===== src/rtl/sort_mem_responder_if.sv =====
// sort_mem_responder_if: read (AR/R) and write (AW/W/B) channels
// between the sort engine (master) and its memory (slave).
interface sort_mem_responder_if #(
    parameter int ADDR_WDTH = 4,
    parameter int DATA_WDTH = 32,
    parameter int RESP_WDTH = 1
);
    logic                 ar_valid;
    logic                 ar_ready;
    logic [ADDR_WDTH-1:0] ar_address;
    logic                 r_valid;
    logic                 r_ready;
    logic [DATA_WDTH-1:0] r_data;
    logic [RESP_WDTH-1:0] r_resp;
    logic                 aw_valid;
    logic                 aw_ready;
    logic [ADDR_WDTH-1:0] aw_address;
    logic                 w_valid;
    logic                 w_ready;
    logic [DATA_WDTH-1:0] w_data;
    logic                 b_valid;
    logic                 b_ready;
    logic [RESP_WDTH-1:0] b_resp;

    modport master (
        output ar_valid, ar_address, r_ready,
        output aw_valid, aw_address, w_valid, w_data, b_ready,
        input  ar_ready, r_valid, r_data, r_resp,
        input  aw_ready, w_ready, b_valid, b_resp
    );

    modport slave (
        input  ar_valid, ar_address, r_ready,
        input  aw_valid, aw_address, w_valid, w_data, b_ready,
        output ar_ready, r_valid, r_data, r_resp,
        output aw_ready, w_ready, b_valid, b_resp
    );
endinterface


===== src/rtl/sort_mem_responder.sv =====
// sort_mem_responder: array memory behind the sort engine's AR/R + AW/W/B port.
// Optional SORT_MEM_RESP_ERR_EN: out-of-range (>= arr_size) accesses return ERROR.
module sort_mem_responder #(
    parameter int ADDR_WDTH = 4,
    parameter int DATA_WDTH = 32,
    parameter int RESP_WDTH = 1,
    parameter int READ_LAT  = 2
) (
    input  logic                 clk,
    input  logic                 rst,
    input  logic [ADDR_WDTH-1:0] arr_size,
    sort_mem_responder_if.slave  bus
);
    localparam int DEPTH = 1 << ADDR_WDTH;
    localparam int LAT_W = 4;

    typedef enum logic [1:0] {R_IDLE, R_WAIT, R_RESP} rd_state_t;
    typedef enum logic       {W_IDLE, W_RESP} wr_state_t;

    logic [DATA_WDTH-1:0] mem [DEPTH];

    rd_state_t            rd_state;
    logic [LAT_W-1:0]     lat_cnt;
    logic [ADDR_WDTH-1:0] ar_addr_q;
    logic [ADDR_WDTH-1:0] rd_addr;
    logic                 rd_err;

    wr_state_t            wr_state;
    logic                 aw_got;
    logic                 w_got;
    logic [ADDR_WDTH-1:0] aw_addr_q;
    logic [DATA_WDTH-1:0] w_data_q;
    logic                 aw_hs;
    logic                 w_hs;
    logic [ADDR_WDTH-1:0] wr_addr;
    logic [DATA_WDTH-1:0] wr_data;
    logic                 wr_err;

    // With READ_LAT=1 the sample happens on the AR handshake edge itself.
    assign rd_addr = (rd_state == R_IDLE) ? bus.ar_address : ar_addr_q;

    assign aw_hs   = bus.aw_valid && bus.aw_ready;
    assign w_hs    = bus.w_valid && bus.w_ready;
    assign wr_addr = aw_hs ? bus.aw_address : aw_addr_q;
    assign wr_data = w_hs ? bus.w_data : w_data_q;

`ifdef SORT_MEM_RESP_ERR_EN
    assign rd_err = (rd_addr >= arr_size);
    assign wr_err = (wr_addr >= arr_size);
`else
    logic unused_arr_size;
    assign unused_arr_size = ^arr_size;
    assign rd_err = 1'b0;
    assign wr_err = 1'b0;
`endif

    always_ff @(posedge clk) begin
        if (rst) begin
            rd_state     <= R_IDLE;
            lat_cnt      <= '0;
            ar_addr_q    <= '0;
            bus.ar_ready <= 1'b0;
            bus.r_valid  <= 1'b0;
            bus.r_data   <= '0;
            bus.r_resp   <= '0;
        end else begin
            unique case (rd_state)
                R_IDLE: begin
                    if (bus.ar_valid && bus.ar_ready) begin
                        ar_addr_q    <= bus.ar_address;
                        bus.ar_ready <= 1'b0;
                        lat_cnt      <= LAT_W'(READ_LAT - 1);
                        if (READ_LAT == 1) begin
                            bus.r_valid <= 1'b1;
                            bus.r_data  <= rd_err ? '0 : mem[rd_addr];
                            bus.r_resp  <= RESP_WDTH'(rd_err);
                            rd_state    <= R_RESP;
                        end else begin
                            rd_state <= R_WAIT;
                        end
                    end else begin
                        bus.ar_ready <= 1'b1;
                    end
                end
                R_WAIT: begin
                    if (lat_cnt == LAT_W'(1)) begin
                        bus.r_valid <= 1'b1;
                        bus.r_data  <= rd_err ? '0 : mem[rd_addr];
                        bus.r_resp  <= RESP_WDTH'(rd_err);
                        rd_state    <= R_RESP;
                    end
                    lat_cnt <= lat_cnt - LAT_W'(1);
                end
                R_RESP: begin
                    if (bus.r_ready) begin
                        bus.r_valid  <= 1'b0;
                        bus.ar_ready <= 1'b1;
                        rd_state     <= R_IDLE;
                    end
                end
                default: rd_state <= R_IDLE;
            endcase
        end
    end

    always_ff @(posedge clk) begin
        if (rst) begin
            wr_state     <= W_IDLE;
            aw_got       <= 1'b0;
            w_got        <= 1'b0;
            aw_addr_q    <= '0;
            w_data_q     <= '0;
            bus.aw_ready <= 1'b0;
            bus.w_ready  <= 1'b0;
            bus.b_valid  <= 1'b0;
            bus.b_resp   <= '0;
            for (int i = 0; i < DEPTH; i++) mem[i] <= '0;
        end else begin
            unique case (wr_state)
                W_IDLE: begin
                    if (aw_hs) aw_addr_q <= bus.aw_address;
                    if (w_hs)  w_data_q  <= bus.w_data;
                    if ((aw_got || aw_hs) && (w_got || w_hs)) begin
                        if (!wr_err) mem[wr_addr] <= wr_data;
                        bus.b_valid  <= 1'b1;
                        bus.b_resp   <= RESP_WDTH'(wr_err);
                        bus.aw_ready <= 1'b0;
                        bus.w_ready  <= 1'b0;
                        aw_got       <= 1'b0;
                        w_got        <= 1'b0;
                        wr_state     <= W_RESP;
                    end else begin
                        aw_got       <= aw_got || aw_hs;
                        w_got        <= w_got || w_hs;
                        bus.aw_ready <= !(aw_got || aw_hs);
                        bus.w_ready  <= !(w_got || w_hs);
                    end
                end
                W_RESP: begin
                    if (bus.b_ready) begin
                        bus.b_valid  <= 1'b0;
                        bus.aw_ready <= 1'b1;
                        bus.w_ready  <= 1'b1;
                        wr_state     <= W_IDLE;
                    end
                end
                default: wr_state <= W_IDLE;
            endcase
        end
    end
endmodule


===== src/flat_wrapper.sv =====
// flat-port wrapper written by rule: the top's interface ports become plain ports
module sort_mem_responder_flat 
#(
    parameter int ADDR_WDTH = 4,
    parameter int DATA_WDTH = 32,
    parameter int RESP_WDTH = 1,
    parameter int READ_LAT  = 2
)
  (clk, rst, arr_size, bus_ar_valid, bus_ar_address, bus_r_ready, bus_aw_valid, bus_aw_address, bus_w_valid, bus_w_data, bus_b_ready, bus_ar_ready, bus_r_valid, bus_r_data, bus_r_resp, bus_aw_ready, bus_w_ready, bus_b_valid, bus_b_resp);
  sort_mem_responder_if #(.ADDR_WDTH(ADDR_WDTH), .DATA_WDTH(DATA_WDTH), .RESP_WDTH(RESP_WDTH)) bus_i ();
  input  logic clk;
  input  logic rst;
  input  logic [ADDR_WDTH-1:0] arr_size;
  input wire logic [$bits(bus_i.ar_valid)-1:0] bus_ar_valid;
  input wire logic [$bits(bus_i.ar_address)-1:0] bus_ar_address;
  input wire logic [$bits(bus_i.r_ready)-1:0] bus_r_ready;
  input wire logic [$bits(bus_i.aw_valid)-1:0] bus_aw_valid;
  input wire logic [$bits(bus_i.aw_address)-1:0] bus_aw_address;
  input wire logic [$bits(bus_i.w_valid)-1:0] bus_w_valid;
  input wire logic [$bits(bus_i.w_data)-1:0] bus_w_data;
  input wire logic [$bits(bus_i.b_ready)-1:0] bus_b_ready;
  output wire logic [$bits(bus_i.ar_ready)-1:0] bus_ar_ready;
  output wire logic [$bits(bus_i.r_valid)-1:0] bus_r_valid;
  output wire logic [$bits(bus_i.r_data)-1:0] bus_r_data;
  output wire logic [$bits(bus_i.r_resp)-1:0] bus_r_resp;
  output wire logic [$bits(bus_i.aw_ready)-1:0] bus_aw_ready;
  output wire logic [$bits(bus_i.w_ready)-1:0] bus_w_ready;
  output wire logic [$bits(bus_i.b_valid)-1:0] bus_b_valid;
  output wire logic [$bits(bus_i.b_resp)-1:0] bus_b_resp;
  assign bus_i.ar_valid = bus_ar_valid;
  assign bus_i.ar_address = bus_ar_address;
  assign bus_i.r_ready = bus_r_ready;
  assign bus_i.aw_valid = bus_aw_valid;
  assign bus_i.aw_address = bus_aw_address;
  assign bus_i.w_valid = bus_w_valid;
  assign bus_i.w_data = bus_w_data;
  assign bus_i.b_ready = bus_b_ready;
  assign bus_ar_ready = bus_i.ar_ready;
  assign bus_r_valid = bus_i.r_valid;
  assign bus_r_data = bus_i.r_data;
  assign bus_r_resp = bus_i.r_resp;
  assign bus_aw_ready = bus_i.aw_ready;
  assign bus_w_ready = bus_i.w_ready;
  assign bus_b_valid = bus_i.b_valid;
  assign bus_b_resp = bus_i.b_resp;
  sort_mem_responder #(.ADDR_WDTH(ADDR_WDTH), .DATA_WDTH(DATA_WDTH), .RESP_WDTH(RESP_WDTH), .READ_LAT(READ_LAT)) u_core (.clk(clk), .rst(rst), .arr_size(arr_size), .bus(bus_i));
endmodule

===== config.mk =====
export PLATFORM = asap7
export DESIGN_NAME = sort_mem_responder_flat
export DESIGN_NICKNAME = d
export VERILOG_FILES = /design/src/rtl/sort_mem_responder_if.sv /design/src/rtl/sort_mem_responder.sv /design/src/flat_wrapper.sv
export SDC_FILE = /design/constraint.sdc
export NUM_CORES = 1
export LEC_CHECK = 0
export ABC_AREA = 1
export BUFFER_PORTS_ARGS = -buffer_cell BUFx2_ASAP7_75t_R
export CORE_UTILIZATION = 63
export CORNER = BC
export DETAILED_ROUTE_END_ITERATION = 10
export PLACE_DENSITY_LB_ADDON = 0.15
export SLEW_MARGIN = 30
export SYNTH_ARGS = -nofsm -noshare
export SYNTH_HDL_FRONTEND = slang
export SYNTH_SLANG_ARGS = --single-unit

===== constraint.sdc =====
# times in ps, capacitances in fF
create_clock -name clk -period 260 [get_ports clk]
set_input_delay 39 -clock clk [delete_from_list [all_inputs] [get_ports clk]]
set_output_delay 39 -clock clk [all_outputs]
set_load 2 [all_outputs]

-- Word level (Yosys, flattened, before mapping)
Memory sizes are Yosys's and may differ from the RTL's. A register that Yosys moved wholly into a read port is not among the register bits.
Cells that the tools add are included.
- $add $sub $neg: 1
- equal/unequal tests: 8
- muxes and demuxes: 36
- bitwise operators: 1
- reductions and logical operators: 20
- operators by type and width (cell ; number):
    32-bit 2-to-1 mux ; 2
    32-bit OR reduction ; 1
    1-bit 2-to-1 mux ; 19
    4-bit 2-to-1 mux ; 4
    1-bit case mux with 2 select lines ; 6
    2-bit AND reduction ; 5
    4-bit case mux with 2 select lines ; 1
    2-bit 2-to-1 mux ; 3
    2-bit inequality test (second input constant) ; 3
    2-bit case mux with 3 select lines ; 1
    3-bit AND reduction ; 2
    2-bit nonzero test ; 3
    4-bit by 1-bit equality test with 1-bit output (second input constant) ; 1
    1-bit logical AND ; 4
    2-bit by 1-bit inequality test with 1-bit output (second input constant) ; 2
    4-bit by 1-bit subtractor with 4-bit output (second input constant) ; 1
    2-bit by 1-bit equality test with 1-bit output (second input constant) ; 1
    2-bit equality test (second input constant) ; 1
    1-bit zero test ; 2
    2-bit zero test ; 1
    1-bit logical OR ; 2
    1-bit NOT ; 1
- register bits: 54
- RAM bits: 512
- bits of input ports: 51
- output and inout port bits: 39
- logic and storage cells: 80
- memories kept: 1
- memory list (memory ; words ; bits a word ; read ports ; clocked after memory_dff ; write ports ; line ; text):
    u_core.mem ; 16 ; 32 ; 1 ; 1 ; 16 ; sort_mem_responder.sv:20 ; logic [DATA_WDTH-1:0] mem [DEPTH];

-- Longest topological paths before layout
Gate-level depths: netlist of the first run.
- depth in word-level cells: 9
- gate-level depth with buffers: 12
- gate-level depth less buffers: 10

-- Least setup slack after synthesis of the first run
No wires, ideal clock.
- path type: register to register
- start: register u_core.bus.aw_ready (netlist name)
- end: memory u_core.mem[10][22]
- arrival: 219.3 ps
- slack: 27.4 ps
- cell stages (with the launch flop): 11
- clock period less this slack: 232.6 ps
- cells stage by stage: DFFHQNx1 > INVx3 > NAND2x2 > AND2x4 > NOR2x1 > NAND2x2 > NOR2x2 > NAND2x2 > NAND2x2 > BUFx4f > OAI22x1
- RTL lines (what ; line):
    end: declaration ; sort_mem_responder.sv:20

==> results of run 1 <==
## what timing repair did
item | CTS | global route
setup endpoints to repair | 59 | 339
gates resized for setup | 2 | 34
hold buffers | 32 | 0
endpoints found under the hold margin | 22 | 0
setup buffers | 3 | 30
gates cloned | 0 | 5
pin swaps | 2 | 27
## layout by cell type (no fill, tap or decap), types with 2 or more instances in the layout
master and n:
BUFx2 118, BUFx8 3, NAND2x2 38, INVx3 8, AOI21x1 298, BUFx3 132, BUFx6f 78, NOR2x2 12
BUFx12 4, NAND3x1 32, AO21x1 102, INVx1 225, AND3x1 2, INVx2 4, OAI22x1 512, AND2x4 2
BUFx12f 9, OAI21x1 357, BUFx24 16, TIELOx1 2, OA21x2 16, NOR2x1 394, BUFx16f 29, BUFx4f 12
NAND2x1 11, INVx4 2, DFFHQNx1 598, OA211x2 6, AND2x2 4
## layer usage
metal	up-vias	GRT usage [%]	wire length [microns]
M4	168	1.88	1160
M2	16089	35.2	3360
M5	4	2.15	206
M1	10285	-	-
M7	-	0	0
M6	0	0	6
M3	1901	32.9	5060
## stage by stage
step / cells / utilization, % / worst slack, ps
floorplan: 2938 / - / 27.4
global placement: 3148 / 65.7 / 5.14
detailed placement: 3148 / 65.7 / 5.15
CTS: 3239 / 68.2 / -5.59
global route: 3273 / 69.0 / -8.37
finish: 3273 / 69.0 / -1.50
## worst max-delay path, cell delays in order, from the launching register on
cell	delay [ps]
DFFHQNx1	44
INVx3	10
NAND2x2	13
BUFx6f	18
NAND2x1	8
OA21x2	25
AND2x4	23
NAND2x2	10
BUFx3	16
BUFx24	21
OAI22x1	24
## flip-flops by register name (all words and copies together), names as in the netlist
signal	count
u_core.ar_addr_q	4
u_core.aw_addr_q	4
u_core.aw_got	1
u_core.bus.ar_ready	1
u_core.bus.aw_ready	1
u_core.bus.b_valid	1
u_core.bus.r_data	32
u_core.bus.r_valid	1
u_core.bus.w_ready	1
u_core.lat_cnt	4
u_core.mem	512
u_core.rd_state	2
u_core.w_data_q	32
u_core.w_got	1
u_core.wr_state	1
## power by group through the flow
stage | sequential [mW] | combinational (mW) | clock, mW
floorplan | 3.69 | 1.13 | 0
global placement | 3.70 | 1.37 | 0
detailed placement | 3.70 | 1.37 | 0
CTS | 3.58 | 1.39 | 2.64
global route | 3.57 | 1.48 | 2.74
finish | 3.57 | 1.44 | 2.64
## worst max path at each step
stage	start	end	slack (ps)	cells past startpoint
after floorplan	u_core.bus.aw_ready	u_core.mem[10][22]	27	10
after global placement	bus_aw_valid	u_core.mem[8][18]	5	10
after detailed placement	bus_aw_valid	u_core.mem[8][27]	5	10
after CTS	u_core.bus.aw_ready	u_core.mem[8][25]	-6	10
after global routing	u_core.bus.aw_ready	u_core.mem[3][17]	-8	10
final	u_core.bus.aw_ready	u_core.mem[3][19]	-2	10
## cell usage after synthesis, drive strengths merged (2+ instances only)
master  number
DFFHQN     598
OAI22      512
NOR2       406
OAI21      357
BUF        314
AOI21      298
INV        233
AO21       103
NAND2       49
NAND3       32
OA21        16
AND2         6
OA211        6
AND3         2
## cells by family (layout without fill, tap and decap cells)
family	Yosys count	count (layout)	share of synthesized area, %
buf+inv	547	644	8.78
flops	598	598	41.3
other cells	1	2	0.0104
compound gates	1294	1294	38.5
simple gates	497	497	11.4
## area by class of cell
cell class              instances  share of cell area, %
well taps                     238                   1.52
clock buffers                  47                   2.77
multi-input cells            1791                   46.2
inverters                     233                   2.27
tie cells                       2                 0.0191
clock inverters                 9                  0.220
flip-flops and latches        598                   38.1
repair buffers                355                   8.85
==> out/qor.yml, run 1 <==
hold_path:
  worstHoldEndpoint: "u_core.w_data_q[6]"
  min-delay-start: "bus_w_data[6]"
  holdPathStages: 4
  hold_class: "input port to register"
sta:
  fin_skew_ps: 10.3
  setup_slack_ps: -1.50
  slew_viol_final: 0
  max_slew.worst_pin.slew_ps: 175
  fin_setup_tns_ps: -2.96
  relSlewSlack_pct: 45.3
  fmax_ghz: 3.82
  whs_ps: 4.36
  setup_viol: 2
  finalHoldViolations: 0
  post-route-min-period_ps: 262
  min_period_over_period_pct: 101
  grt_setup_unrepaired: "yes"
floorplanning:
  start_util_pct: 63.7
  core_sq_um: 663
  die_height_microns: 27.9
  die_x_microns: 27.9
  rows: 95
  io_pins: 90
  die_area_sq_um: 778
clock_tree:
  clock-root-buffer: "BUFx8"
  clk_pin_slew_ps: 15
  cts_made_buffers: 31
  cts.sinks: 598
  htreeDepth: 1
  cts_buffer_depth: 3
  insertion_delay_ps: 81
  cts_tree: "done"
routing:
  drc_errors: 0
  firstDrtPassIters: 4
  routedWlPerCell_microns: 2.99
  drtIter0Drc: 432
  final_antenna_net_count: 0
  totalWireLength_microns: 9800
  viasPerCell: 8.69
  vias: 28447
power_and_ir_drop:
  powerDensity_nw_per_um2: 16700
  p_leak_nw: 267
  p_comb_share_pct: 18.8
  switching_power_mw: 2.31
  seqPwrFrac_pct: 46.7
  ir_drop_mv: 11.5
  fin_total_pwr_mw: 7.65
  clockPowerShare_pct: 34.5
  p_int_mw: 5.34
  switching_share_pct: 30.2
logic_synthesis:
  synth.largest_area_cell: "DFFHQNx1"
  yosysWarningCount: 1
  async_flop_share_pct: 0
  syn_area_sq_um: 422
  ys_seq_elements: 598
  yosysTopAreaCellShare_pct: 41.3
  yosysUniqueCellTypes: 30
  avgSynthCellArea_sq_um: 0.144
  ys.flop_type: "DFFHQNx1"
  synthCells: 2937
  synth_area_leaders: "DFFHQNx1 (41%), OAI22x1 (18%), OAI21x1 (9.9%)"
  ys_seq_area_share_pct: 41.3
critical_path:
  worstReg2RegStart: "u_core.bus.aw_ready"
  r2r_cells: 10
  critPathLaunchType: "register"
  arrival_ps: 323
  worst-path-max-fanout: 32
  r2r_end: "u_core.mem[3][19]"
  end_kind: "register"
  worstSetupPathType: "register to register"
  rrSetupSlack_ps: -2
  cp.required_ps: 322
global_route:
  grt_remaining_overflow: 0
  grt_first_pass_wirelength_microns: 14600
  grt_usage_pct: 14.9
  grt_pass1_vias: 25686
  grt_max_degree: 65
place:
  gp_congestion: 0.580
  hpwl_microns: 6410
  dpl_cell_area_sq_um: 436
  io_buffer_count: 83
layout:
  regArea_sq_um: 174
  drive_gt1_share_pct: 16.4
  syn_to_final_growth_pct: 8.32
  layout.nets: 3063
  multi_input_area_sq_um: 212
  finalInstanceArea_sq_um: 458
  nFillCells: 3215
  diodes: 0
run_status:
  violations: "setup timing"
  status: "finished, violations left"
flow_run:
  cap_violations: 0
Note: power is estimated with default switching activity, not from simulation.
==> run 2, diff against run 1 <==
- CORE_ASPECT_RATIO: unset -> 0.7
==> run 2 against run 1 <==
Compared with the run above: the run still ends with setup timing unresolved; non-clock buffer count is 23 higher; fmax is 0.52% lower; critical path depth is 2 higher; clock power is 3% lower; clock-buffer cell count is 2 lower; global-route usage is 0.23 points higher; register-to-register slack hardly changed; sequential cell count stayed put; sequential share of layout area is 0.14 points lower; worst setup slack worse by 1.4 ps.
==> out/qor.yml, run 2 (synthesized netlist as in run 1, its figures left out) <==
run_status:
  status: "finished, violations left"
  violations: "setup timing"
global_route:
  grt_first_pass_wirelength_microns: 14900
  grt_usage_pct: 15.2
  grt_max_degree: 72
  grt_remaining_overflow: 0
  grt_pass1_vias: 25621
layout:
  largest-register: "u_core.mem"
  layout.nets: 3084
  mostFrequentLayoutCells: "DFFHQNx1 (598), OAI22x1 (512), NOR2x1 (394), OAI21x1 (357), AOI21x1 (298)"
  finalInstanceArea_sq_um: 459
  diodes: 0
  regArea_sq_um: 174
  multi_input_area_sq_um: 212
  largest_register_ffs: 512
  drive_gt1_share_pct: 16.9
  nFillCells: 3115
  syn_to_final_growth_pct: 8.71
  layout_commonest_cell: "DFFHQNx1"
  reg_top3: "u_core.mem: 512 flops, u_core.bus.r_data: 32 flops, u_core.w_data_q: 32 flops"
power_and_ir_drop:
  seqPwrFrac_pct: 46.7
  switching_power_mw: 2.30
  clockPowerShare_pct: 33.6
  p_leak_nw: 271
  ir_drop_mv: 7.77
  powerDensity_nw_per_um2: 16700
  p_comb_share_pct: 19.7
  p_int_mw: 5.35
  switching_share_pct: 30.1
clock_tree:
  cts_buffer_depth: 3
  cts_tree: "done"
  cts.sinks: 598
  htreeDepth: 1
  cts_made_buffers: 28
  clock-root-buffer: "BUFx8"
  insertion_delay_ps: 79
  clk_pin_slew_ps: 18
routing:
  totalWireLength_microns: 10100
  routedWlPerCell_microns: 3.12
  drtIter0Drc: 524
  vias: 28902
  drc_errors: 0
  viasPerCell: 8.88
  final_antenna_net_count: 0
  firstDrtPassIters: 6
critical_path:
  worstSetupPathType: "register to register"
  r2r_cells: 12
  arrival_ps: 326
  end_kind: "register"
  worst-path-max-fanout: 8
  critPathLaunchType: "register"
  cp.required_ps: 323
floorplanning:
  die_x_microns: 32.9
  die_height_microns: 23.7
  io_pins: 90
  core_sq_um: 659
  rows: 79
  start_util_pct: 64.1
  die_area_sq_um: 780
sta:
  max_slew.worst_pin.slew_ps: 189
  min_period_over_period_pct: 101
  finalHoldViolations: 0
  setup_viol: 6
  whs_ps: 4.39
  slew_viol_final: 0
  relSlewSlack_pct: 41.0
  fin_setup_tns_ps: -9.38
  fin_skew_ps: 10.1
  fmax_ghz: 3.80
  post-route-min-period_ps: 263
  setup_slack_ps: -2.88
  grt_setup_unrepaired: "yes"
hold_path:
  holdPathStages: 5
  hold_class: "input port to register"
place:
  io_buffer_count: 83
  post-place-ws_ps: 4.72
  gp_congestion: 0.586
  dpl_cell_area_sq_um: 435
  hpwl_microns: 6380
flow_run:
  cap_violations: 0
run 2: cell count changes in the layout (fill, tap and decap cells not counted), sizes merged:
cell     previous run  this run
CKINVDC             1         0
NAND2              49        50
BUF               402       423
INV               241       240
run 2: worst max-delay path: stages, from the launching register on:
cell      delay [ps]
DFFHQNx1          48
NAND2x2           14
BUFx3             19
INVx4              6
AOI21x1           23
BUFx6f            25
BUFx12f           14
BUFx12f           21
AOI21x1           12
OAI21x1           12
AOI21x1           11
OAI21x1           10
AOI21x1           12
run 2: area by class of cell:
class,instances,share of cell area [%]
Clock buffer,45,2.68
Clock inverter,7,0.124
Inverter,233,2.27
Multi-Input combinational cell,1792,46.1
Sequential cell,598,38.0
Tap cell,198,1.26
Tie cell,2,0.0191
Timing Repair Buffer,378,9.61
run 2: stage by stage:
step	power, mW	utilization (%)	instances
finish	7.66	69.7	3253
global route	7.78	69.7	3253
CTS	7.57	68.5	3201
detailed placement	5.10	66.1	3105
global placement	5.09	66.1	3105
floorplan	4.82	-	2938
run 2: routing by layer:
layer | routed length, microns | GRT usage (%)
M7 | 0 | 0
M6 | 7 | 0
M5 | 178 | 1.52
M4 | 1370 | 2.83
M3 | 4980 | 31.4
M2 | 3590 | 37.9
run 2: final timing paths:
kind | startpoint | endpoint | slack, ps
setup / recovery | u_core.rd_state[1] | u_core.bus.r_data[25] | -3
hold reg to reg | u_core.mem[13][5] | u_core.mem[13][5] | 34
setup reg to reg | u_core.rd_state[1] | u_core.bus.r_data[25] | -3
hold / removal | bus_aw_address[0] | u_core.aw_addr_q[0] | 4
run 2: timing repair:
item	CTS	global route
gates cloned	1	7
gates resized for setup	1	42
setup buffers	5	46
pin swaps	5	57
endpoints found under the setup margin	35	142
hold buffers	38	0
endpoints found under the hold margin	34	0
run 2: power groups by stage:
| stage | Sequential (mW) | Clock [mW] | Combinational (mW) |
|---|---|---|---|
| final | 3.57 | 2.57 | 1.51 |
| after global routing | 3.57 | 2.66 | 1.55 |
| after CTS | 3.58 | 2.57 | 1.42 |
| after detailed placement | 3.70 | 0 | 1.40 |
| after global placement | 3.70 | 0 | 1.39 |
| after floorplan | 3.69 | 0 | 1.13 |
==> run 3, diff against run 2 <==
==> constraint.sdc (replaced) <==
# times in ps, capacitances in fF
create_clock -name clk -period 260 [get_ports clk]
set_input_delay 13 -clock clk [delete_from_list [all_inputs] [get_ports clk]]
set_output_delay 13 -clock clk [all_outputs]
set_load 2 [all_outputs]
==> run 3 against run 2 <==
Compared with the run above: the run still ends with setup timing unresolved; first-iteration DRC count shrank 15%; final cell count grew 2.3%; fmax shrank 12%; hold slack lost 3.4 ps; clock skew shrank 0.89 ps; total power shrank 0.51%; utilization grew 0.27 points; die area is the same; clock-buffer cell count grew 1; register-to-register slack lost 36 ps; routed wire length shrank 0.71%; critical path type unchanged; critical endpoint is now u_core.bus.r_data[23].
==> out/qor.yml, run 3 (synthesized netlist as in run 1, its figures left out) <==
routing:
  routedWlPerCell_microns: 3.02
  vias: 29232
  final_antenna_net_count: 0
  viasPerCell: 8.78
  totalWireLength_microns: 10100
  drtIter0Drc: 446
  drc_errors: 0
  wl_m3_microns: 5020
  m2Wirelength_microns: 3500
  firstDrtPassIters: 4
  m4WireLength_microns: 1400
power_and_ir_drop:
  clockPowerShare_pct: 33.7
  p_comb_share_pct: 19.4
  switching_share_pct: 30.3
  p_leak_nw: 268
  ir_drop_mv: 7.36
  seqPwrFrac_pct: 46.9
  powerDensity_nw_per_um2: 16500
  switching_power_mw: 2.31
  p_int_mw: 5.31
floorplanning:
  rows: 79
  start_util_pct: 64.1
  io_pins: 90
  die_x_microns: 32.9
  die_height_microns: 23.7
  core_sq_um: 659
  die_area_sq_um: 780
critical_path:
  end_kind: "register"
  crit_path_max_incr_delay_ps: 44
  cp.depth: 10
  cp.required_ps: 331
  cp_cell_sequence: "NAND2x2 -> BUFx6f -> NOR2x2 -> BUFx24 -> OAI21x1 -> AOI21x1 -> NOR2x1 -> AOI21x1 -> AOI21x1 -> AOI21x1"
  worst-path-max-fanout: 64
  worstReg2RegStart: "u_core.rd_state[0]"
  critPathLaunchType: "register"
  r2r_cells: 10
  crit_path_frequent_cell: "AOI21x1"
  crit_slowest_cell: "DFFHQNx1"
  cp_top_family: "compound AO/OA/AOI/OAI gates"
  arrival_ps: 369
  worst-path-buf-inv: 2
  r2r_end: "u_core.bus.r_data[23]"
  worstSetupPathType: "register to register"
  rrSetupSlack_ps: -39
place:
  placedCellCount: 3116
  io_buffer_count: 83
  gp_congestion: 0.589
  post-place-ws_ps: 6.21
  hpwl_microns: 6570
layout:
  syn_to_final_growth_pct: 9.13
  largest-register: "u_core.mem"
  mostFrequentLayoutCells: "DFFHQNx1 (598), OAI22x1 (512), NOR2x1 (395), OAI21x1 (357), AOI21x1 (298)"
  reg_top3: "u_core.mem: 512 flops, u_core.bus.r_data: 32 flops, u_core.w_data_q: 32 flops"
  layout_commonest_cell: "DFFHQNx1"
  instances_no_fill: 3328
  layout.nets: 3160
  largest_register_ffs: 512
  drive_gt1_share_pct: 18.8
  diodes: 0
  nFillCells: 3130
clock_tree:
  cts_made_buffers: 29
  cts.sinks: 598
  clk_pin_slew_ps: 14
  htreeDepth: 1
  insertion_delay_ps: 79
  cts_tree: "done"
  clock-root-buffer: "BUFx8"
  cts_buffer_depth: 3
flow_run:
  cap_violations: 0
run_status:
  status: "finished, violations left"
  violations: "setup timing"
sta:
  whs_ps: 0.963
  setup_viol: 29
  max_slew.worst_pin.slew_ps: 283
  slew_viol_final: 0
  grt_setup_unrepaired: "yes"
  fin_skew_ps: 9.17
  relSlewSlack_pct: 11.6
  fmax_ghz: 3.35
  min_period_over_period_pct: 115
  post-route-min-period_ps: 299
  setup_slack_ps: -38.5
  finalHoldViolations: 0
global_route:
  grt_remaining_overflow: 0
  grt_pass1_vias: 26084
  grt_first_pass_wirelength_microns: 15000
  grt_usage_pct: 15.2
  grt_max_degree: 71
hold_path:
  hold_class: "input port to register"
  holdPathStages: 6
  min-delay-start: "bus_w_data[0]"
  worstHoldEndpoint: "u_core.w_data_q[0]"
[run 3: cell types whose count changed in the layout (fill, tap and decap cells not counted), moves of 3 or more]
cell / previous run / this run
BUFx16f: 29 / 26
INVx3: 7 / 4
BUFx3: 139 / 131
BUFx24: 17 / 10
BUFx4f: 11 / 4
BUFx2: 123 / 219
BUFx12f: 11 / 6
BUFx6f: 79 / 91
[run 3: layout make-up]
class                      instances  area (sq um)  area share (%)
clock buffer                      46          12.2            2.65
clock inverter                     6         0.598           0.130
inverter                         233          10.4            2.26
multi-input combinational       1791           211            45.9
sequential                       598           174            37.8
tap                              198          5.77            1.25
tie                                2        0.0875          0.0190
timing repair buffer             454          46.0            9.99
[run 3: power groups by stage]
stage,logic [mW],clock network (mW),registers [mW]
floorplan,1.13,0,3.69
finish,1.47,2.57,3.57
global route,1.51,2.65,3.57
detailed placement,1.38,0,3.70
CTS,1.42,2.56,3.58
global placement,1.37,0,3.70
[run 3: metal layers]
layer | GRT usage [%] | vias up
M7 | 0 | -
M1 | - | 10477
M5 | 1.43 | 2
M6 | 0 | 0
M3 | 32.0 | 2187
M4 | 3.77 | 161
M2 | 36.7 | 16405
[run 3: worst register-to-register path: stages, from the launching register on]
cell      delay (ps)
DFFHQNx1          44
NAND2x2           17
BUFx6f            17
NOR2x2            11
BUFx24            23
OAI21x1          122
AOI21x1           15
NOR2x1            11
AOI21x1            9
AOI21x1           14
AOI21x1            9
[run 3: worst max-delay path by stage]
stage / slack [ps] / endpoint / from
after global placement: 6 / u_core.mem[5][31] / u_core.bus.aw_ready
after detailed placement: 6 / u_core.mem[5][0] / u_core.bus.aw_ready
after CTS: 4 / u_core.bus.r_data[27] / u_core.rd_state[1]
after global routing: -4 / u_core.mem[11][23] / u_core.bus.aw_ready
final: -39 / u_core.bus.r_data[23] / u_core.rd_state[0]
after floorplan: 27 / u_core.mem[10][22] / u_core.bus.aw_ready
[run 3: timing repair]
action	CTS	global route
hold endpoints to repair	519	0
setup endpoints to repair	0	257
hold buffers	131	0
setup buffers	0	28
gates resized for setup	0	24
[run 3: stage by stage]
stage	total power, mW	cell area (sq um)	setup TNS, ps	utilization [%]
finish	7.62	461	-663	70.0
global route	7.74	461	-115	70.0
CTS	7.57	457	0	69.3
detailed placement	5.07	434	0	65.9
global placement	5.07	434	0	65.9
floorplan	4.82	422	0	-
